The PDK used here is IHP SG13G2 with a modified .lib file: the timing, capacitance and power values were changed, while the .lef, .gds and wire RC files are unchanged. All results below are for the modified .lib, and differ from what the original PDK gives.

## src/rtl/mpe_pkg.sv

```systemverilog
// Shared types and helpers for the multiphase enable sequencer.
package mpe_pkg;

  // Sequencer states: waiting for start, driving a phase enable, or in the quiet gap after a phase.
  typedef enum logic [1:0] {
    IDLE   = 2'd0,
    ACTIVE = 2'd1,
    GAP    = 2'd2
  } state_t;

  // Phase counts are handled in a 5-bit container so that NUM_PHASES up to 16 fits.
  localparam int PHASE_REQ_W = 5;

  // Requests of zero or beyond the maximum fall back to the full phase count.
  function automatic logic [PHASE_REQ_W-1:0] clamp_phases(
    input logic [PHASE_REQ_W-1:0] req,
    input logic [PHASE_REQ_W-1:0] max_phases
  );
    if (req == '0 || req > max_phases) begin
      return max_phases;
    end
    return req;
  endfunction

endpackage

```

## src/rtl/phase_timer.sv

```systemverilog
// Loadable down-counter that times phase widths and inter-phase gaps.
module phase_timer #(
  parameter int CNT_W = 4
) (
  input  logic             Clk,
  input  logic             Rst_n,
  input  logic             load,
  input  logic [CNT_W-1:0] load_val,
  input  logic             en,
  output logic [CNT_W-1:0] count,
  output logic             zero
);

  logic [CNT_W-1:0] cnt_q;

  // Load takes priority; otherwise count down and park at zero.
  always_ff @(posedge Clk or negedge Rst_n) begin
    if (!Rst_n) begin
      cnt_q <= '0;
    end else if (load) begin
      cnt_q <= load_val;
    end else if (en && cnt_q != '0) begin
      cnt_q <= cnt_q - CNT_W'(1);
    end
  end

  assign count = cnt_q;
  assign zero  = (cnt_q == '0);

endmodule

```

## src/rtl/multiphase_enable_seq.sv

```systemverilog
// Generates non-overlapping one-hot phase enables from a single clock.
// Downstream stages use these as clock enables instead of multiphase clocks.
module multiphase_enable_seq
  import mpe_pkg::*;
#(
  parameter int NUM_PHASES = 4,
  parameter int CNT_W      = 4,
  parameter int IDX_W      = 2
) (
  input  logic                  Clk,
  input  logic                  Rst_n,
  input  logic                  start,
  input  logic                  stop,
  input  logic [CNT_W-1:0]      cfg_width,
  input  logic [CNT_W-1:0]      cfg_gap,
  input  logic [IDX_W:0]        cfg_phases,
  output logic [NUM_PHASES-1:0] phase_en,
  output logic [IDX_W-1:0]      phase_idx,
  output logic                  round_done,
  output logic                  busy
);

  localparam logic [PHASE_REQ_W-1:0] MAX_PHASES = PHASE_REQ_W'(NUM_PHASES);

  state_t           state;
  logic             stop_pend;

  // Config captured at start so mid-run changes on the cfg inputs are ignored.
  logic [CNT_W-1:0] width_m1_s;
  logic [CNT_W-1:0] gap_s;
  logic [IDX_W-1:0] last_idx_s;

  // Config as it would be captured this cycle, used when leaving IDLE.
  logic [CNT_W-1:0]       cfg_width_m1;
  logic [PHASE_REQ_W-1:0] cfg_eff_phases;
  logic [IDX_W-1:0]       cfg_last_idx;

  logic             tmr_load;
  logic [CNT_W-1:0] tmr_load_val;
  logic             tmr_en;
  logic [CNT_W-1:0] tmr_count;
  logic             tmr_zero;

  state_t           nxt_state;
  logic [IDX_W-1:0] nxt_idx;
  logic [CNT_W-1:0] nxt_cnt;
  logic [IDX_W-1:0] nxt_last_idx;
  logic [CNT_W-1:0] nxt_gap;
  logic             nxt_round_last;
  logic             stop_req;

  assign cfg_width_m1   = (cfg_width == '0) ? '0 : cfg_width - CNT_W'(1);
  assign cfg_eff_phases = clamp_phases(PHASE_REQ_W'(cfg_phases), MAX_PHASES);
  assign cfg_last_idx   = IDX_W'(cfg_eff_phases - PHASE_REQ_W'(1));
  assign stop_req       = stop_pend | stop;

  phase_timer #(
    .CNT_W(CNT_W)
  ) u_timer (
    .Clk     (Clk),
    .Rst_n   (Rst_n),
    .load    (tmr_load),
    .load_val(tmr_load_val),
    .en      (tmr_en),
    .count   (tmr_count),
    .zero    (tmr_zero)
  );

  // Next-state decision plus a look-ahead of the timer so that round_done can be
  // registered into the exact cycle that closes the round.
  always_comb begin
    nxt_state      = state;
    nxt_idx        = phase_idx;
    tmr_load       = 1'b0;
    tmr_load_val   = '0;
    tmr_en         = 1'b0;
    nxt_last_idx   = last_idx_s;
    nxt_gap        = gap_s;
    nxt_round_last = 1'b0;

    case (state)
      IDLE: begin
        nxt_last_idx = cfg_last_idx;
        nxt_gap      = cfg_gap;
        if (start && !stop) begin
          nxt_state    = ACTIVE;
          nxt_idx      = '0;
          tmr_load     = 1'b1;
          tmr_load_val = cfg_width_m1;
        end
      end
      ACTIVE, GAP: begin
        if (!tmr_zero) begin
          tmr_en = 1'b1;
        end else if (state == ACTIVE && gap_s != '0) begin
          nxt_state    = GAP;
          tmr_load     = 1'b1;
          tmr_load_val = gap_s - CNT_W'(1);
        end else if (phase_idx == last_idx_s) begin
          if (stop_req) begin
            nxt_state = IDLE;
          end else begin
            nxt_state    = ACTIVE;
            nxt_idx      = '0;
            tmr_load     = 1'b1;
            tmr_load_val = width_m1_s;
          end
        end else begin
          nxt_state    = ACTIVE;
          nxt_idx      = phase_idx + IDX_W'(1);
          tmr_load     = 1'b1;
          tmr_load_val = width_m1_s;
        end
      end
      default: begin
        nxt_state = IDLE;
      end
    endcase

    if (tmr_load) begin
      nxt_cnt = tmr_load_val;
    end else if (tmr_en) begin
      nxt_cnt = tmr_count - CNT_W'(1);
    end else begin
      nxt_cnt = tmr_count;
    end

    if (nxt_state != IDLE && nxt_cnt == '0 && nxt_idx == nxt_last_idx &&
        (nxt_state == GAP || nxt_gap == '0)) begin
      nxt_round_last = 1'b1;
    end
  end

  // FSM state, shadow config and registered outputs.
  always_ff @(posedge Clk or negedge Rst_n) begin
    if (!Rst_n) begin
      state      <= IDLE;
      stop_pend  <= 1'b0;
      phase_en   <= '0;
      phase_idx  <= '0;
      round_done <= 1'b0;
      busy       <= 1'b0;
      width_m1_s <= '0;
      gap_s      <= '0;
      last_idx_s <= '0;
    end else begin
      state      <= nxt_state;
      phase_idx  <= nxt_idx;
      phase_en   <= (nxt_state == ACTIVE) ? (NUM_PHASES'(1) << nxt_idx) : '0;
      busy       <= (nxt_state != IDLE);
      round_done <= nxt_round_last;
      if (nxt_state == IDLE) begin
        stop_pend <= 1'b0;
      end else if (state != IDLE && stop) begin
        stop_pend <= 1'b1;
      end
      if (state == IDLE && nxt_state == ACTIVE) begin
        width_m1_s <= cfg_width_m1;
        gap_s      <= cfg_gap;
        last_idx_s <= cfg_last_idx;
      end
    end
  end

endmodule
```

## config.mk

```make
export PLATFORM = ihp-sg13g2
export DESIGN_NAME = multiphase_enable_seq
export DESIGN_NICKNAME = d
export VERILOG_FILES = /design/src/rtl/mpe_pkg.sv /design/src/rtl/phase_timer.sv /design/src/rtl/multiphase_enable_seq.sv
export SDC_FILE = /design/constraint.sdc
export NUM_CORES = 1
export LEC_CHECK = 0
export ABC_AREA = 1
export BUFFER_PORTS_ARGS = -buffer_cell sg13g2_buf_2
export CAP_MARGIN = 10
export CORE_MARGIN = 22
export CORE_UTILIZATION = 51
export DETAILED_ROUTE_END_ITERATION = 10
export LIB_FILES = /design/modified/sg13g2_stdcell_typ_1p20V_25C.lib
export PLACE_DENSITY = 0.77
export SETUP_SLACK_MARGIN = 0.1
export SYNTH_ARGS = -nofsm -noshare
export SYNTH_HDL_FRONTEND = slang
export SYNTH_SLANG_ARGS = --single-unit
```

## constraint.sdc

```tcl
create_clock -name Clk -period 2.1 [get_ports Clk]
set_clock_uncertainty 0.15 [all_clocks]
set_input_delay 0.315 -clock Clk [delete_from_list [all_inputs] [get_ports Clk]]
set_output_delay 0.315 -clock Clk [all_outputs]
set_load 0.02 [all_outputs]
```

## ihp-sg13g2_excerpts/config.mk

```make
# From ihp-sg13g2/config.mk (excerpt)
# A value set with ?= is a default, which the design's own settings replace.
export DONT_USE_CELLS += \
sg13g2_lgcp_1 \
sg13g2_sighold \
sg13g2_slgcp_1 \
sg13g2_dfrbp_2
export CORE_MARGIN ?= 17.5
export PLACE_DENSITY ?= 0.65
export MIN_ROUTING_LAYER    ?= Metal2
export MAX_ROUTING_LAYER    ?= Metal5
```

## ihp-sg13g2_excerpts/tech.lef

```lef
# From ihp-sg13g2/lef/sg13g2_tech.lef (excerpt)
LAYER Metal2
  TYPE ROUTING ;
  DIRECTION VERTICAL ;
  PITCH 0.48 ;
  WIDTH 0.20 ;
END Metal2
LAYER Metal3
  TYPE ROUTING ;
  DIRECTION HORIZONTAL ;
  PITCH 0.42 ;
  WIDTH 0.20 ;
END Metal3
LAYER Metal4
  TYPE ROUTING ;
  DIRECTION VERTICAL ;
  PITCH 0.48 ;
  WIDTH 0.20 ;
END Metal4
LAYER Metal5
  TYPE ROUTING ;
  DIRECTION HORIZONTAL ;
  PITCH 0.42 ;
  WIDTH 0.20 ;
END Metal5
# From ihp-sg13g2/lef/sg13g2_stdcell.lef (excerpt)
SITE CoreSite
  CLASS CORE ;
  SIZE 0.48 BY 3.78 ;
END CoreSite
```

## ihp-sg13g2_excerpts/setRC.tcl

```tcl
# From ihp-sg13g2/setRC.tcl (excerpt)
# Resistance in kohm and capacitance in pF, per um of wire. Final timing uses extracted values instead.
set_layer_rc -layer Metal2 -resistance 2.53519E-03 -capacitance 1.69121E-04
set_layer_rc -layer Metal3 -resistance 1.54329E-03 -capacitance 1.82832E-04
set_layer_rc -layer Metal4 -resistance 6.31424E-04 -capacitance 1.66454E-04
set_layer_rc -layer Metal5 -resistance 6.84051E-04 -capacitance 8.57431E-05
set_wire_rc -signal -resistance 2.07259E-03 -capacitance 1.73072E-04
set_wire_rc -clock -resistance 2.48603E-03 -capacitance 1.44812E-04
```

## ihp-sg13g2_excerpts/modified/cells.lib

```liberty
/* modified .lib: these are not the original PDK's values */
/* Excerpt of the modified library that the flow read. Cells: for some kinds of gate, the type with
   the most total area after synthesis of the first run. Some cells of the worst setup path after
   synthesis of the first run are included. Some of that path's arcs have their delay table, with
   only the index points near the path's slews and loads. Of an arc's conditions, only those that
   set its delay on the path are kept. Further tables are examples, with their first few index
   points only. Everything else is left out. */
/* /design/modified/sg13g2_stdcell_typ_1p20V_25C.lib (modified) */
library (sg13g2_stdcell_typ_1p20V_25C) {
  delay_model : table_lookup;
  capacitive_load_unit (1,pf);
  leakage_power_unit : "1pW";
  time_unit : "1ns";
  voltage_unit : "1V";
  input_threshold_pct_fall : 50;
  input_threshold_pct_rise : 50;
  nom_voltage : 1.2;
  output_threshold_pct_fall : 50;
  output_threshold_pct_rise : 50;
  slew_lower_threshold_pct_fall : 20;
  slew_lower_threshold_pct_rise : 20;
  slew_upper_threshold_pct_fall : 80;
  slew_upper_threshold_pct_rise : 80;
  power_lut_template (POWER_7x7ds1) {
    variable_1 : input_transition_time;
    variable_2 : total_output_net_capacitance;
  }
  lu_table_template (TIMING_DELAY_7x7ds1) {
    variable_1 : input_net_transition;
    variable_2 : total_output_net_capacitance;
  }
  power_lut_template (passive_POWER_7x1ds1) {
    variable_1 : input_transition_time;
  }
  cell (sg13g2_a21oi_1) {
    area : 9.072;
    cell_leakage_power : 88.1473;
    pin (Y) {
      direction : "output";
      function : "!((A1*A2)+B1)";
      timing () {
        related_pin : "A1";
        timing_sense : negative_unate;
        timing_type : combinational;
        cell_rise (TIMING_DELAY_7x7ds1) {
          index_1 ("0.0186, 0.0966");
          index_2 ("0.001, 0.0234");
          values ( \
            "0.0591069, 0.225166", \
            "0.0915362, 0.266064" \
          );
        }
      }
      internal_power () {
        related_pin : "B1";
        rise_power (POWER_7x7ds1) {
          index_1 ("0.0186, 0.0966, 0.174");
          index_2 ("0.001, 0.0234");
          values ( \
            "0.0030426, 0.00364966", \
            "0.00296195, 0.00331201", \
            "0.00317088, 0.00320815" \
          );
        }
      }
    }
    pin (A1) {
      direction : "input";
      capacitance : 0.00437018;
      rise_capacitance : 0.00432958;
      fall_capacitance : 0.00441078;
    }
    pin (A2) {
      direction : "input";
      capacitance : 0.00442176;
      rise_capacitance : 0.00448894;
      fall_capacitance : 0.00435458;
    }
    pin (B1) {
      direction : "input";
      capacitance : 0.00417352;
      rise_capacitance : 0.00427576;
      fall_capacitance : 0.0040713;
    }
  }
  cell (sg13g2_and3_1) {
    area : 12.7008;
    cell_leakage_power : 177.461;
    pin (X) {
      direction : "output";
      function : "(A*B*C)";
      timing () {
        related_pin : "A";
        timing_sense : positive_unate;
        timing_type : combinational;
        cell_rise (TIMING_DELAY_7x7ds1) {
          index_1 ("0.0186, 0.0966, 0.174");
          index_2 ("0.001, 0.0234, 0.039");
          values ( \
            "0.113275, 0.20854, 0.263933", \
            "0.153342, 0.249251, 0.305007", \
            "0.18251, 0.280353, 0.336137" \
          );
        }
      }
    }
    pin (A) {
      direction : "input";
      capacitance : 0.00301751;
      rise_capacitance : 0.00300903;
      fall_capacitance : 0.00302597;
    }
    pin (B) {
      direction : "input";
      capacitance : 0.00299215;
      rise_capacitance : 0.00304227;
      fall_capacitance : 0.00294203;
    }
    pin (C) {
      direction : "input";
      capacitance : 0.00300175;
      rise_capacitance : 0.00306617;
      fall_capacitance : 0.00293734;
    }
  }
  cell (sg13g2_buf_4) {
    area : 14.5152;
    cell_leakage_power : 327.233;
    pin (X) {
      direction : "output";
      function : "A";
      timing () {
        related_pin : "A";
        timing_sense : positive_unate;
        timing_type : combinational;
        cell_rise (TIMING_DELAY_7x7ds1) {
          index_1 ("0.0186, 0.0966");
          index_2 ("0.001, 0.0936, 0.156");
          values ( \
            "0.0857439, 0.177231, 0.230498", \
            "0.1362, 0.229118, 0.282108" \
          );
        }
      }
    }
    pin (A) {
      direction : "input";
      capacitance : 0.00459067;
      rise_capacitance : 0.00478541;
      fall_capacitance : 0.00439594;
    }
  }
  cell (sg13g2_dfrbpq_1) {
    area : 48.9888;
    cell_leakage_power : 393.097;
    pin (Q) {
      direction : "output";
      function : "IQ";
      timing () {
        related_pin : "CLK";
        timing_sense : non_unate;
        timing_type : rising_edge;
        cell_rise (TIMING_DELAY_7x7ds1) {
          index_1 ("0.0186, 0.0966, 0.174");
          index_2 ("0.001, 0.0234, 0.039, 0.0648");
          values ( \
            "0.200079, 0.283592, 0.339036, 0.43103", \
            "0.24817, 0.332419, 0.388012, 0.479547", \
            "0.281027, 0.36512, 0.420699, 0.51222" \
          );
        }
      }
    }
    pin (CLK) {
      direction : "input";
      capacitance : 0.00285277;
      rise_capacitance : 0.00305843;
      fall_capacitance : 0.00261283;
      internal_power () {
        rise_power (passive_POWER_7x1ds1) {
          index_1 ("0.0186, 0.0966, 0.174");
          values ( \
            "0.0109363, 0.0105539, 0.01058" \
          );
        }
      }
    }
    pin (D) {
      direction : "input";
      capacitance : 0.00146221;
      rise_capacitance : 0.00145182;
      fall_capacitance : 0.00147261;
    }
    pin (RESET_B) {
      direction : "input";
      capacitance : 0.00523926;
      rise_capacitance : 0.00524949;
      fall_capacitance : 0.00523073;
    }
    ff (IQ,IQN) {
      clear : "RESET_B'";
      clocked_on : "CLK";
      next_state : "D";
    }
  }
  cell (sg13g2_inv_1) {
    area : 5.4432;
    cell_leakage_power : 40.322;
    pin (Y) {
      direction : "output";
      function : "!(A)";
    }
    pin (A) {
      direction : "input";
      capacitance : 0.00395708;
      rise_capacitance : 0.0040285;
      fall_capacitance : 0.00388568;
    }
  }
  cell (sg13g2_inv_2) {
    area : 7.2576;
    pin (Y) {
      direction : "output";
      function : "!(A)";
      timing () {
        related_pin : "A";
        timing_sense : negative_unate;
        timing_type : combinational;
        cell_fall (TIMING_DELAY_7x7ds1) {
          index_1 ("0.0966, 0.174");
          index_2 ("0.001, 0.0468");
          values ( \
            "0.047221, 0.161804", \
            "0.0592878, 0.208642" \
          );
        }
      }
    }
    pin (A) {
      direction : "input";
      capacitance : 0.00783133;
      rise_capacitance : 0.00797143;
      fall_capacitance : 0.00769122;
    }
  }
  cell (sg13g2_mux2_1) {
    area : 18.144;
    cell_leakage_power : 140.413;
    pin (X) {
      direction : "output";
      function : "(!S*A0)+(S*A1)";
      timing () {
        related_pin : "A0";
        timing_sense : positive_unate;
        timing_type : combinational;
        cell_rise (TIMING_DELAY_7x7ds1) {
          index_1 ("0.0186, 0.0966");
          index_2 ("0.001, 0.0234");
          values ( \
            "0.146193, 0.276873", \
            "0.21191, 0.343205" \
          );
        }
      }
    }
    pin (A0) {
      direction : "input";
      capacitance : 0.00372594;
      rise_capacitance : 0.00378283;
      fall_capacitance : 0.00366903;
    }
    pin (A1) {
      direction : "input";
      capacitance : 0.00386538;
      rise_capacitance : 0.00392205;
      fall_capacitance : 0.00380871;
    }
    pin (S) {
      direction : "input";
      capacitance : 0.00676742;
      rise_capacitance : 0.00682943;
      fall_capacitance : 0.0067054;
    }
  }
  cell (sg13g2_nand2_1) {
    area : 7.2576;
    cell_leakage_power : 55.247;
    pin (Y) {
      direction : "output";
      function : "!(A*B)";
    }
    pin (A) {
      direction : "input";
      capacitance : 0.00297251;
      rise_capacitance : 0.00301547;
      fall_capacitance : 0.00292955;
    }
    pin (B) {
      direction : "input";
      capacitance : 0.00306746;
      rise_capacitance : 0.00318891;
      fall_capacitance : 0.00294601;
    }
  }
  cell (sg13g2_nand3b_1) {
    area : 12.7008;
    pin (Y) {
      direction : "output";
      function : "!(!A_N*B*C)";
      timing () {
        related_pin : "B";
        timing_sense : negative_unate;
        timing_type : combinational;
        cell_fall (TIMING_DELAY_7x7ds1) {
          index_1 ("0.0966, 0.174, 0.3294");
          index_2 ("0.001, 0.0234");
          values ( \
            "0.140178, 0.390874", \
            "0.169568, 0.444679", \
            "0.209827, 0.537546" \
          );
        }
      }
    }
    pin (A_N) {
      direction : "input";
      capacitance : 0.00228924;
      rise_capacitance : 0.0023201;
      fall_capacitance : 0.00225837;
    }
    pin (B) {
      direction : "input";
      capacitance : 0.00306228;
      rise_capacitance : 0.00317115;
      fall_capacitance : 0.0029534;
    }
    pin (C) {
      direction : "input";
      capacitance : 0.00307954;
      rise_capacitance : 0.00320448;
      fall_capacitance : 0.00295459;
    }
  }
  cell (sg13g2_nor2_1) {
    area : 7.2576;
    cell_leakage_power : 67.168;
    pin (Y) {
      direction : "output";
      function : "!(A+B)";
    }
    pin (A) {
      direction : "input";
      capacitance : 0.00346638;
      rise_capacitance : 0.00343389;
      fall_capacitance : 0.00349887;
    }
    pin (B) {
      direction : "input";
      capacitance : 0.00332773;
      rise_capacitance : 0.00341176;
      fall_capacitance : 0.00324369;
    }
  }
  cell (sg13g2_nor2b_2) {
    area : 12.7008;
    pin (Y) {
      direction : "output";
      function : "!(A+!B_N)";
      timing () {
        related_pin : "B_N";
        timing_sense : positive_unate;
        timing_type : combinational;
        cell_fall (TIMING_DELAY_7x7ds1) {
          index_1 ("0.0966, 0.174, 0.3294");
          index_2 ("0.001, 0.0468");
          values ( \
            "0.163465, 0.256454", \
            "0.201167, 0.296292", \
            "0.255533, 0.35526" \
          );
        }
      }
    }
    pin (A) {
      direction : "input";
      capacitance : 0.00646568;
      rise_capacitance : 0.0066439;
      fall_capacitance : 0.00628748;
    }
    pin (B_N) {
      direction : "input";
      capacitance : 0.00305574;
      rise_capacitance : 0.00310652;
      fall_capacitance : 0.00300495;
    }
  }
  cell (sg13g2_o21ai_1) {
    area : 9.072;
    cell_leakage_power : 74.7176;
    pin (Y) {
      direction : "output";
      function : "!((A1+A2)*B1)";
      timing () {
        related_pin : "B1";
        timing_sense : negative_unate;
        timing_type : combinational;
        when : "(!A1 * A2)";
        cell_rise (TIMING_DELAY_7x7ds1) {
          index_1 ("0.0186, 0.0966");
          index_2 ("0.001, 0.0234");
          values ( \
            "0.032502, 0.12879", \
            "0.0619901, 0.182597" \
          );
        }
      }
      internal_power () {
        related_pin : "B1";
        rise_power (POWER_7x7ds1) {
          index_1 ("0.0186, 0.0966");
          index_2 ("0.001, 0.0234");
          values ( \
            "0.00271004, 0.00353186", \
            "0.00246462, 0.00315416" \
          );
        }
      }
    }
    pin (A1) {
      direction : "input";
      capacitance : 0.0043493;
      rise_capacitance : 0.00446879;
      fall_capacitance : 0.00422981;
    }
    pin (A2) {
      direction : "input";
      capacitance : 0.00430937;
      rise_capacitance : 0.00455053;
      fall_capacitance : 0.00406822;
    }
    pin (B1) {
      direction : "input";
      capacitance : 0.00414042;
      rise_capacitance : 0.00425651;
      fall_capacitance : 0.00402434;
    }
  }
  cell (sg13g2_xnor2_1) {
    area : 14.5152;
    cell_leakage_power : 214.244;
    pin (Y) {
      direction : "output";
      function : "!(A^B)";
      timing () {
        related_pin : "A";
        timing_sense : non_unate;
        timing_type : combinational;
        cell_rise (TIMING_DELAY_7x7ds1) {
          index_1 ("0.0966, 0.174");
          index_2 ("0.001, 0.0234, 0.039");
          values ( \
            "0.114713, 0.306016, 0.432431", \
            "0.138666, 0.344914, 0.47242" \
          );
        }
      }
    }
    pin (A) {
      direction : "input";
      capacitance : 0.00573423;
      rise_capacitance : 0.00576808;
      fall_capacitance : 0.00570037;
    }
    pin (B) {
      direction : "input";
      capacitance : 0.00519008;
      rise_capacitance : 0.0052118;
      fall_capacitance : 0.00516835;
    }
  }
}
```

Results with the modified .lib:
---- After elaboration in Yosys (flattened, before gate mapping) ----
Index checks and enable logic that the tools add are counted.
word-level totals
  output and inout port bits .............. 8
  register bits after elaboration ......... 25
  input bits .............................. 15
  word-level logic and storage cells ...... 89
cells by class
  shifts and indexed selects .............. 1
  $lt $le $gt $ge ......................... 1
  eq/ne operators ......................... 6
  bitwise gates (word level) .............. 1
  reductions and logical operators ........ 25
  $add $sub $neg .......................... 5
  mux-type cells .......................... 40
operators with widths
  cell                                                  number
  2-to-1 mux 4 bit                                      12
  2-to-1 mux 2 bit                                      12
  logical NOT 4 bit                                     4
  2-to-1 mux 1 bit                                      12
  subtractor 4 x 1 -> 4 bit (second input constant)     3
  logical AND 1 bit                                     8
  one-hot mux 2 bit (2 select lines)                    2
  one-hot mux 4 bit (2 select lines)                    1
  nonzero test 2 bit                                    4
  nonzero test 4 bit                                    2
  equality test 2 x 1 -> 1 bit (second input constant)  2
  equality test 2 bit                                   2
  equality test 2 bit (second input constant)           2
  logical NOT 2 bit                                     2
  << shifter 1 x 2 -> 4 bit (first input constant)      1
  > comparator 3 bit (second input constant)            1
  logical NOT 3 bit                                     1
  adder 2 x 1 -> 2 bit (second input constant)          1
  logical OR 1 bit                                      2
  one-hot mux 1 bit (2 select lines)                    1
  OR reduction 2 bit                                    1
  subtractor 2 x 1 -> 2 bit (second input constant)     1
  logical NOT 1 bit                                     1
  OR 1 bit                                              1

---- Longest topological paths before layout ----
Gate-level depths: netlist of the first run.
  depth in word-level cells ............... 12
  gate-level depth with buffers ........... 12
  depth with buffers taken out ............ 12

---- Hierarchy ----
A second synthesis of the first run with hierarchy kept.
unflattened totals
  cells, all modules ...................... 193
  area total of the unflattened synthesis .. 2,703.5 µm²
modules (own cells, without submodules)
  module                 times used  area each (µm²)  sequential area each (µm²)  cells an instance
  multiphase_enable_seq  1           2,240.8          1,028.8                     157
  phase_timer            1           462.7            196.0                       36

---- Least setup slack after synthesis of the first run ----
OpenSTA, ideal clock, no wires.
  kind .................................... reg-to-reg
  start ................................... register phase_idx[1]
  end ..................................... register u_timer.cnt_q[1] (netlist: u_timer.count[1])
  slack ................................... 0.106 ns
  data arrival time ....................... 1.680 ns
  path buffers ............................ 0
  period minus slack after synthesis ...... 1.994 ns
  required time ........................... 1.787 ns
  library setup time ...................... 0.163 ns
  cell stages (with the launch flop) ...... 10
  path through ............................ dfrbpq_1 -> xnor2_1 -> nand3b_1 -> nor2b_2 -> nor2_2 -> inv_2 -> nor2_2 -> inv_4 -> o21ai_1 -> o21ai_1
on the way
  longest elaborated chain between the ends .. 6
  elaborated cells between the ends (all ways) .. 11
  classes of those cells .................. eq/ne (1); mux (9); reduce/logical (1)
RTL lines
  what                                                                                             line                          source
  from (decl)                                                                                      multiphase_enable_seq.sv:18   output logic [IDX_W-1:0] phase_idx,
  from (signal assigned)                                                                           multiphase_enable_seq.sv:148  phase_idx <= nxt_idx;
  equality test 2 bit (*)                                                                          multiphase_enable_seq.sv:99   end else if (phase_idx == last_idx_s) begin
  2-to-1 mux 4 bit / 2-to-1 mux 1 bit (equally long branches)                                      multiphase_enable_seq.sv:99
  2-to-1 mux 4 bit / 2-to-1 mux 1 bit (equally long branches)                                      multiphase_enable_seq.sv:95   end else if (state == ACTIVE && gap_s != '0) begin
  2-to-1 mux 4 bit / 2-to-1 mux 1 bit (equally long branches)                                      multiphase_enable_seq.sv:93   if (!tmr_zero) begin
  one-hot mux 4 bit (2 select lines) / one-hot mux 1 bit (2 select lines) (equally long branches)  multiphase_enable_seq.sv:81   case (state)
  2-to-1 mux 4 bit / nonzero test 2 bit (equally long branches)                                    n/a
  to (signal assigned)                                                                             phase_timer.sv:21             cnt_q <= load_val;
  to (signal assigned)                                                                             phase_timer.sv:23             cnt_q <= cnt_q - CNT_W'(1);
  to (decl)                                                                                        phase_timer.sv:14             logic [CNT_W-1:0] cnt_q;
Mark *: on every way between the ends. The rest lies on a longest branch, timed or not.
A chain may end at the register's enable or synchronous reset.

---- Final worst setup path of the first run ----
  start ................................... register u_timer.cnt_q[3] (netlist: u_timer.count[3])
  end ..................................... register round_done
on the way
  longest elaborated chain between the ends .. 10
  elaborated cells between the ends (all ways) .. 23
  classes of those cells .................. add/sub (1); eq/ne (2); mux (13); reduce/logical (7)
RTL lines
  what                                                                               line                          source
  parallel branches: the longest is 8 deep, another holds subtractor 4 x 1 -> 4 bit  n/a
  logical AND 1 bit (*)                                                              multiphase_enable_seq.sv:128  if (nxt_state != IDLE && nxt_cnt == '0 && nxt_idx == nxt_last_idx &&
  2-to-1 mux 1 bit (*)                                                               multiphase_enable_seq.sv:128
  net nxt_round_last                                                                 multiphase_enable_seq.sv:49   logic nxt_round_last;
  to (signal assigned)                                                               multiphase_enable_seq.sv:151  round_done <= nxt_round_last;
  to (decl)                                                                          multiphase_enable_seq.sv:19   output logic round_done,
Mark *: on every way through the listed nets, which the timed path passes.

---- Cells and area after synthesis of the first run, for the excerpt's cell types ----
cells by type
  cell              number  area of all instances (µm²)
  dfrbpq_1          25      1,224.7
  a21oi_1           24      217.7
  o21ai_1           21      190.5
  nand2_1           23      166.9
  inv_1             27      147.0
  nor2_1            19      137.9
  xnor2_1           5       72.6
  nor2b_2           3       38.1
  inv_2             3       21.8
  mux2_1            1       18.1
  buf_4             1       14.5
  and3_1            1       12.7
  nand3b_1          1       12.7
  other types (11)  34      357.4
  total             188     2,632.7

---- Slew, load and delay along the worst setup path after synthesis of the first run ----
OpenSTA, ideal clock, no wires.
start of the path
  kind .................................... reg-to-reg
  clock arrival at the launching flip-flop .. 0.0000 ns
arcs
  cell      pins      edges         input transition (ns)  fanout  load capacitance (pF)  cell delay (ns)  output arrival (ns)
  dfrbpq_1  CLK -> Q  rise -> rise  0.0000                 3       0.0298                 0.2947           0.2947
  xnor2_1   A -> Y    rise -> rise  0.1648                 3       0.0105                 0.2227           0.5174
  nand3b_1  B -> Y    rise -> fall  0.1783                 3       0.0103                 0.2854           0.8027
  nor2b_2   B_N -> Y  fall -> fall  0.2178                 3       0.0145                 0.2449           1.0477
  nor2_2    B -> Y    fall -> rise  0.0698                 2       0.0125                 0.1288           1.1764
  inv_2     A -> Y    rise -> fall  0.1171                 4       0.0136                 0.0844           1.2608
  nor2_2    B -> Y    fall -> rise  0.0596                 3       0.0234                 0.1795           1.4404
  inv_4     A -> Y    rise -> fall  0.1788                 7       0.0282                 0.1014           1.5417
  o21ai_1   B1 -> Y   fall -> rise  0.0738                 1       0.0043                 0.0699           1.6116
  o21ai_1   B1 -> Y   rise -> fall  0.1082                 1       0.0015                 0.0688           1.6804
end of the path
  data arrival time ....................... 1.6804 ns
  required time ........................... 1.7865 ns
  slack ................................... 0.1062 ns

Results with the modified .lib:
==> metrics.txt, run 1 <==
htree depth 2; leading cell types in the layout, fill and taps excluded sg13g2_buf_1 (48), sg13g2_buf_2 (25), sg13g2_inv_1 (23), sg13g2_o21ai_1 (21), sg13g2_a21oi_1 (20); CP max-delay cell sg13g2_o21ai_1; slew of the pin with the lowest slew margin roughly 0.32 ns; diodes inserted 0; via count normalized by instance count 5.72; drt first-iter violations approximately 200; buffer type at the clock tree root sg13g2_buf_4; initial cell density of the core roughly 54%; core area 4870 um^2; slowest cell delay on critical path between 0.2 and 0.3 ns; cell area power density ~750 nW/um^2; critical path startpoint u_timer.count[3]; die width about 120 um; Layout fillers 228; grt ovf 0; number of clock sinks 25; violations in the final reports negative setup slack; count of buffers from port buffering 22; wire length of the first global-routing pass 9.21 mm; total wire length after detailed routing approximately 5.6 mm; # Max-Cap Violations 0; overall power after layout 2.52 mW; antenna violation net count after detailed routing 0; Worst setup SP type flop; r2r worst-path depth 13; iteration count of the initial detailed-routing pass 4; final standard cell utilization of the core 69.4%; kind of end point of the critical path flop; number of pins exceeding their max-slew limit in the final report 0; post-synthesis sequential element count 25; crit path buf inv count 6; crit path DAT 2.11 ns; site row count 18; post-route design area ~3400 um^2; Tcrit/Tclk final 104%; clock tree buffer depth 2; number of top-level pins 23; largest net degree at the start of global routing 9; Post-Syn Instances 188; required time at the worst-slack endpoint 2.04 ns; number of distinct standard cells referenced by the synthesized netlist 24; CTS clk-pin slew, worst paths 0.06 ns; final routed DRC violation total 0; sequential cell area fraction in the yosys report roughly 47%; final critical-path setup slack -0.0772 ns; worst-case vdd ir drop ~6700 uV; drt wl/cell ~21 um; routability-driven placement congestion ratio slightly below 0.5; number of antenna violations at the first check in global routing 0; Worst Hold Margin around 0.17 ns; status complete, but fails checks; worst path cell trace nor2_2, nand2_2, buf_4, inv_4, nand2_2, buf_1, buf_1, buf_1, buf_1, o21ai_1, nor2_2, nand2_1, nor3_2; pins over their fanout limit 0; minimum period implied by the final worst setup slack approximately 2.2 ns; setup repair after global routing missed its margin true; CTS tree done; Skew-Pair Late Insertion Delay about 0.25 ns; critical path depth in cells 13; critical path's top delay family simple AND/OR/NAND/NOR gates; height of the die around 120 um; type of the worst min-delay path in -> reg; critical register-to-register path startpoint u_timer.count[3]; end of the worst register-to-register path round_done; Leakage a little over 80 nW; vias in the first global route 1499; leading cell type in the layout, fill and taps excluded sg13g2_buf_1; fin nets 280; Crit Path Class reg -> reg; All-Layer GR Usage 5.93%; worst setup path end round_done; hold-fix buffer count after cts 0; cell occurring most often along the worst timing path sg13g2_buf_1; Final Setup Violations 9; detailed-placement wirelength estimate roughly 4.0 mm; P&R area growth vs syn 28.3%; Cell Area, Synth about 2600 um^2; number of warnings printed during yosys synthesis 1; endpoints failing hold 0; Vias about 1500; number of placed instances, taps included around 230; post-layout instance count excluding filler cells 266; setup slack on the worst flop-to-flop path -0.08 ns; fraction of layout cells with a size suffix above 1 roughly a third; Max Clk Rate approximately 460 MHz; die area roughly 13000 um^2; Max-Slew Margin vs Limit between 80% and 90%; Post-Synthesis Net Count between 200 and 250; number of tap instances 0; average instance area after synthesis 14.0 um^2; instance area at placement 3000 um^2; number of buffers created by CTS 5; maximum fanout encountered on the critical timing path 5
## worst min-delay path by stage
stage               startpoint   endpoint  slack, ns  cells after the start
floorplan            stop_pend  stop_pend       0.23                      2
global placement     stop_pend  stop_pend       0.25                      2
detailed placement   stop_pend  stop_pend       0.24                      2
CTS                 cfg_gap[2]   gap_s[2]       0.17                      3
global route        cfg_gap[2]   gap_s[2]       0.18                      3
finish              cfg_gap[2]   gap_s[2]       0.17                      3
## flip-flops by register name (all words and copies together), names as in the netlist
signal and flops:
round_done 1, phase_idx 2, u_timer.count 4, stop_pend 1, gap_s 4, state 2, last_idx_s 2, width_m1_s 4
phase_en 4, busy 1
## routing by layer
layer,routed length [um],up-vias,global-route usage [%]
Metal1,-,777,-
Metal2,3120,677,16.3
Metal3,2150,64,8.31
Metal4,332,3,0.139
Metal5,30,-,0
## report_power, final
group          switching (mW)  internal (mW)
Clock                   0.113          0.135
Sequential             0.0877          0.922
Combinational           0.700          0.566
Total                   0.900           1.62
## kinds of logic (layout without fill, tap and decap cells)
| family | Yosys count | in the layout | synth area share [%] |
|---|---|---|---|
| buf+inv | 34 | 112 | 8.06 |
| simple gates | 74 | 74 | 24.5 |
| compound gates | 48 | 48 | 17.0 |
| flops | 25 | 25 | 46.5 |
| xor+xnor | 6 | 6 | 3.31 |
| mux | 1 | 1 | 0.689 |
## repair_timing
item,in CTS,in global routing
gates resized for setup,18,13
setup buffers,19,6
setup endpoints to repair,10,12
pin swaps,15,10
## cells in the mapped netlist
master	instances	area, um^2
sg13g2_inv_1	27	147
sg13g2_dfrbpq_1	25	1220
sg13g2_a21oi_1	24	218
sg13g2_nand2_1	23	167
sg13g2_o21ai_1	21	191
sg13g2_nor2_1	19	138
sg13g2_nor2_2	10	109
sg13g2_nand2_2	6	65.3
sg13g2_nor3_1	5	45.4
sg13g2_xnor2_1	5	72.6
sg13g2_a21o_1	3	38.1
sg13g2_inv_2	3	21.8
sg13g2_nand3_1	3	27.2
sg13g2_nor2b_2	3	38.1
sg13g2_inv_4	2	21.8
sg13g2_and2_1	1	9.07
sg13g2_and3_1	1	12.7
sg13g2_buf_1	1	7.26
sg13g2_buf_4	1	14.5
sg13g2_mux2_1	1	18.1
sg13g2_nand3b_1	1	12.7
sg13g2_nor2b_1	1	9.07
sg13g2_nor4_1	1	10.9
sg13g2_xor2_1	1	14.5
## worst min-delay path: stages
cell and delay (ns):
sg13g2_buf_2 0.08, sg13g2_nand2_1 0.07, sg13g2_o21ai_1 0.06
## cell type report
class | instances | area [um^2] | area share, %
inverters | 32 | 198 | 5.86
flip-flops and latches | 25 | 1240 | 36.8
repair buffers | 72 | 582 | 17.2
multi-input cells | 129 | 1260 | 37.3
clock buffers | 8 | 94.3 | 2.79
## stage by stage
stage | worst slack, ns | TNS [ns]
5_1_grt | -0.208 | -1.60
3_5_place_dp | -0.0204 | -0.0204
6_report | -0.0772 | -0.415
3_3_place_gp | 0.00884 | 0
2_1_floorplan | 0.106 | 0
4_1_cts | 0.0653 | 0
Note: power is estimated with default switching activity, not from simulation.
==> run 2, diff against run 1 <==
- CORE_MARGIN: 22 -> 20
Results with the modified .lib:
==> run 2 against run 1 <==
Against the previous run:
- the run still ends with negative setup slack unresolved
- largest power group unchanged
- total power is 2.7% higher
- final cell count grew 1.9%
- design area increased by 2.1%
- combinational power up 6%
- critical path depth is the same
- non-clock buffer count grew 5
- first-iteration DRC count decreased by 36%
- sequential power about the same
- sequential share of layout area down 0.91 points
- critical endpoint unchanged
- via count hardly changed
- global-route usage increased by 0.76 points
==> metrics.txt, run 2 (synthesis gave the netlist of run 1 again) <==
worst-case vdd ir drop between 5000 and 6000 uV; number of buffers created by CTS 5; vias in the first global route ~1500; final routed DRC violation total 0; core area between 4000 and 5000 um^2; final critical-path setup slack -0.0707 ns; final sum of negative setup slack -0.118 ns; leading cell type in the layout, fill and taps excluded sg13g2_buf_1; minimum period implied by the final worst setup slack ~2.2 ns; All-Layer GR Usage 6.69%; wire length of the first global-routing pass 9.24 mm; Vias approximately 1500; Metal4 routed WL between 400 and 500 um; number of tap instances 0; buffer type at the clock tree root sg13g2_buf_4; count of buffers from port buffering 22; Leakage slightly below 80 nW; die width ~110 um; Routed Metal2 length 3.19 mm; pins over their fanout limit 0; initial cell density of the core 54.1%; Max-Slew Margin vs Limit approximately 88%; kind of end point of the critical path flop; worst setup timing slack at the placement stage -0.0428 ns; detailed-placement wirelength estimate around 4.1 mm; cell area power density 751 nW/um^2; Crit Path Class reg -> reg; leading cell types in the layout, fill and taps excluded sg13g2_buf_1 (51), sg13g2_buf_2 (26), sg13g2_inv_1 (22), sg13g2_o21ai_1 (21); drt wl/cell about 21 um; Tcrit/Tclk final 103%; die area ~13000 um^2; height of the die approximately 110 um; antenna violation net count after detailed routing 0; diodes inserted 0; CTS tree done; drt first-iter violations about 130; maximum fanout encountered on the critical timing path 3; routability-driven placement congestion ratio approximately 0.50; clock tree buffer depth 2; type of the worst min-delay path in -> reg; setup repair after global routing missed its margin true; number of clock sinks 25; htree depth 2; endpoints failing hold 0; crit path DAT ~2.1 ns; site row count 18; total wire length after detailed routing a little under 6 mm; number of pins exceeding their max-slew limit in the final report 0; # Max-Cap Violations 0; post-layout instance count excluding filler cells about 270; fin nets around 290; iteration count of the initial detailed-routing pass 4; Skew-Pair Late Insertion Delay around 0.25 ns; Max Clk Rate 461 MHz; CTS clk-pin slew, worst paths about 0.060 ns; amount of wire on Metal3 after detailed routing roughly 2.1 mm; Worst Hold Margin about 0.16 ns; number of placed instances, taps included approximately 240; status complete, but fails checks; fraction of layout cells with a size suffix above 1 32.8%; largest net degree at the start of global routing 9; required time at the worst-slack endpoint around 2.0 ns; slew of the pin with the lowest slew margin around 0.30 ns; P&R area growth vs syn 30.9%; Layout fillers 228; number of antenna violations at the first check in global routing 0; via count normalized by instance count 5.61; top routing layer in use Metal4; Worst setup SP type flop; violations in the final reports negative setup slack; number of top-level pins 23; grt ovf 0; Final Setup Violations 5
==> run 2: cell types whose count changed in the layout (fill, tap and decap cells not counted), sizes merged <==
cell,delta
buf,+5
==> run 2: critical path, stage by stage, from the launching register on <==
cell             delay, ns
sg13g2_dfrbpq_2       0.28
sg13g2_inv_4          0.05
sg13g2_nand2_2        0.12
sg13g2_buf_4          0.15
sg13g2_inv_2          0.06
sg13g2_nand2_2        0.12
sg13g2_nand2_2        0.12
sg13g2_nor2b_2        0.12
sg13g2_buf_1          0.11
sg13g2_a21oi_1        0.15
sg13g2_nand2_1        0.14
sg13g2_nor2_1         0.13
sg13g2_nand2_1        0.13
sg13g2_nor3_1         0.14
==> run 2: path summary, 6_finish.rpt <==
path	slack, ns	to	depth (start not counted)	from
setup / recovery	-0.07	round_done	13	state[1]
setup reg to reg	-0.07	round_done	13	state[1]
max in group asynchronous	1.17	u_timer.count[3]	2	Rst_n
min in group asynchronous	0.22	last_idx_s[1]	1	Rst_n
hold / removal	0.16	gap_s[2]	3	cfg_gap[2]
hold reg to reg	0.27	width_m1_s[2]	1	width_m1_s[2]
==> run 2: metal layers <==
layer   global-route usage, %  vias up
Metal5                      0        -
Metal4                   1.06        0
Metal3                   8.92       66
Metal2                   18.2      670
Metal1                      -      784
==> run 2: per-stage QoR <==
stage          power, mW  util, %  cell area, um^2
3_3_place_gp        2.00     61.9             3010
2_1_floorplan       1.73        -             2630
3_5_place_dp        2.04     61.9             3010
4_1_cts             2.44     68.3             3320
5_1_grt             2.74     70.8             3450
6_report            2.59     70.8             3450
==> run 2: what timing repair did <==
item | in CTS | in global routing
pin swaps | 23 | 19
setup buffers | 19 | 8
setup endpoints to repair | 11 | 13
gates resized for setup | 23 | 17
gates cloned | 0 | 0
hold buffers | 0 | 0
==> run 2: report_power, final <==
part	internal, mW	switching [mW]
registers	0.918	0.0884
logic	0.623	0.716
clock network	0.135	0.111
total	1.68	0.915
==> run 2: final cells by class <==
| cell class | count | area (um^2) | area share, % |
|---|---|---|---|
| flip-flops and latches | 25 | 1240 | 35.8 |
| multi-input cells | 129 | 1270 | 36.9 |
| inverters | 32 | 207 | 6.00 |
| clock buffers | 8 | 94.3 | 2.74 |
| repair buffers | 77 | 637 | 18.5 |
==> run 3, diff against run 2 <==
- SKIP_LAST_GASP: default -> 1
- SLEW_MARGIN: default -> 20
Results with the modified .lib:
==> run 3 against run 2 <==
Against the previous run:
- non-clock buffer count stayed put
- the flow still finishes with violations (negative setup slack)
- final cell count did not move
- first-iteration DRC count stayed put
- via count unchanged
- sequential cell count stayed put
- worst hold slack unchanged
- largest power group unchanged
- maximum frequency is essentially flat
- design area did not move
- total power about the same
==> metrics.txt, run 3 (synthesis gave the netlist of run 1 again) <==
Worst setup SP type flop; number of tap instances 0; final standard cell utilization of the core between 70% and 80%; cell area power density about 750 nW/um^2; All-Layer GR Usage 6.69%; # Max-Cap Violations 0; endpoints failing hold 0; setup repair after global routing missed its margin true; instance area at placement approximately 3000 um^2; crit path DAT approximately 2.1 ns; buffer type at the clock tree root sg13g2_buf_4; grt ovf 0; CTS clk-pin slew, worst paths roughly 0.060 ns; die width between 100 and 150 um; maximum fanout encountered on the critical timing path 3; combined area of the multi-input logic cells 1270 um^2; diodes inserted 0; largest net degree at the start of global routing 9; drt first-iter violations between 100 and 150; final critical-path setup slack -0.0708 ns; routability-driven placement congestion ratio ~0.5; Vias 1520; via count normalized by instance count ~5.6; iteration count of the initial detailed-routing pass 4; violations in the final reports negative setup slack; vias in the first global route 1543; status complete, but fails checks; Skew-Pair Late Insertion Delay roughly 0.25 ns; number of placed instances, taps included between 200 and 250; Layout fillers 228; Max Clk Rate 461 MHz; Metal3 Use GR between 8 and 9%; htree depth 2; kind of end point of the critical path flop; P&R area growth vs syn 30.9%; count of buffers from port buffering 22; Final Setup Violations 5; fin nets about 290; routing usage on Metal2 between 10% and 20%; number of clock sinks 25; height of the die between 100 and 150 um; drt wl/cell between 20 and 25 um; layer with the highest usage Metal2; final routed DRC violation total 0; site row count 18; fraction of layout cells with a size suffix above 1 32.5%; Tcrit/Tclk final 103%; pins over their fanout limit 0; wire length of the first global-routing pass roughly 9 mm; initial cell density of the core a little over half; number of antenna violations at the first check in global routing 0; type of the worst min-delay path in -> reg; minimum period implied by the final worst setup slack around 2.2 ns; Worst Hold Margin 0.163 ns; slew of the pin with the lowest slew margin roughly 0.3 ns; antenna violation net count after detailed routing 0; leading cell types in the layout, fill and taps excluded sg13g2_buf_1 (51), sg13g2_buf_2 (26), sg13g2_inv_1 (22), sg13g2_o21ai_1 (21); Crit Path Class reg -> reg; required time at the worst-slack endpoint about 2 ns; Metal4 track demand over resource in global routing 1.06%; post-layout instance count excluding filler cells 271; setup slack on the worst flop-to-flop path -0.07 ns; number of top-level pins 23; core area just under 5000 um^2; detailed-placement wirelength estimate approximately 4.1 mm; clock tree buffer depth 2; number of buffers created by CTS 5; overall power after layout between 2 and 3 mW; leading cell type in the layout, fill and taps excluded sg13g2_buf_1; CTS tree done; register cell area after layout about 1200 um^2; die area between 10000 and 15000 um^2; post-route design area roughly 3400 um^2; total wire length after detailed routing between 5 and 6 mm; Max-Slew Margin vs Limit between 80% and 90%; number of pins exceeding their max-slew limit in the final report 0; worst-case vdd ir drop roughly 5700 uV; Leakage 79.4 nW
-- run 3: cell types whose count changed in the layout (fill, tap and decap cells not counted) --
cell | previous run | this run
sg13g2_and3_2 | 1 | 0
sg13g2_and3_1 | 0 | 1
-- run 3: final timing paths --
| kind | from | endpoint | cells after the start |
|---|---|---|---|
| max | state[1] | round_done | 13 |
| min | cfg_gap[2] | gap_s[2] | 3 |
| max reg2reg | state[1] | round_done | 13 |
| min reg2reg | width_m1_s[2] | width_m1_s[2] | 1 |
| max in group asynchronous | Rst_n | u_timer.count[3] | 2 |
| min in group asynchronous | Rst_n | last_idx_s[1] | 1 |
-- run 3: cell type report --
class | instances | share of cell area (%)
clock buffer | 8 | 2.74
inverter | 32 | 6.00
multi-input combinational | 129 | 36.9
sequential | 25 | 35.8
timing repair buffer | 77 | 18.5
-- run 3: what timing repair did --
item,in CTS,in global routing
setup buffers,19,8
hold buffers,0,0
resized for setup,23,16
cloned,0,0
pin swaps,23,19
endpoints found under the setup margin,11,13
-- run 3: power breakdown --
| group | internal (mW) | total [mW] | switching (mW) |
|---|---|---|---|
| logic | 0.622 | 1.34 | 0.716 |
| registers | 0.918 | 1.01 | 0.0884 |
| clock network | 0.135 | 0.246 | 0.111 |
| total | 1.67 | 2.59 | 0.915 |
-- run 3: critical path, stage by stage (launching register included) --
cell and delay, ns:
sg13g2_dfrbpq_2 0.28, sg13g2_inv_4 0.05, sg13g2_nand2_2 0.12, sg13g2_buf_4 0.15, sg13g2_inv_2 0.06, sg13g2_nand2_2 0.12
sg13g2_nand2_2 0.12, sg13g2_nor2b_2 0.12, sg13g2_buf_1 0.11, sg13g2_a21oi_1 0.15, sg13g2_nand2_1 0.14, sg13g2_nor2_1 0.13
sg13g2_nand2_1 0.13, sg13g2_nor3_1 0.14
-- run 3: through the flow --
stage,setup slack [ns],setup TNS (ns)
2_1_floorplan,0.106,0
3_3_place_gp,0.0316,0
3_5_place_dp,-0.0428,-0.181
4_1_cts,0.0390,0
5_1_grt,-0.201,-1.34
6_report,-0.0708,-0.119
-- run 3: layer usage --
metal,routed length [um],up-vias
Metal5,0,-
Metal4,485,0
Metal3,2120,66
Metal2,3190,670
Metal1,-,784
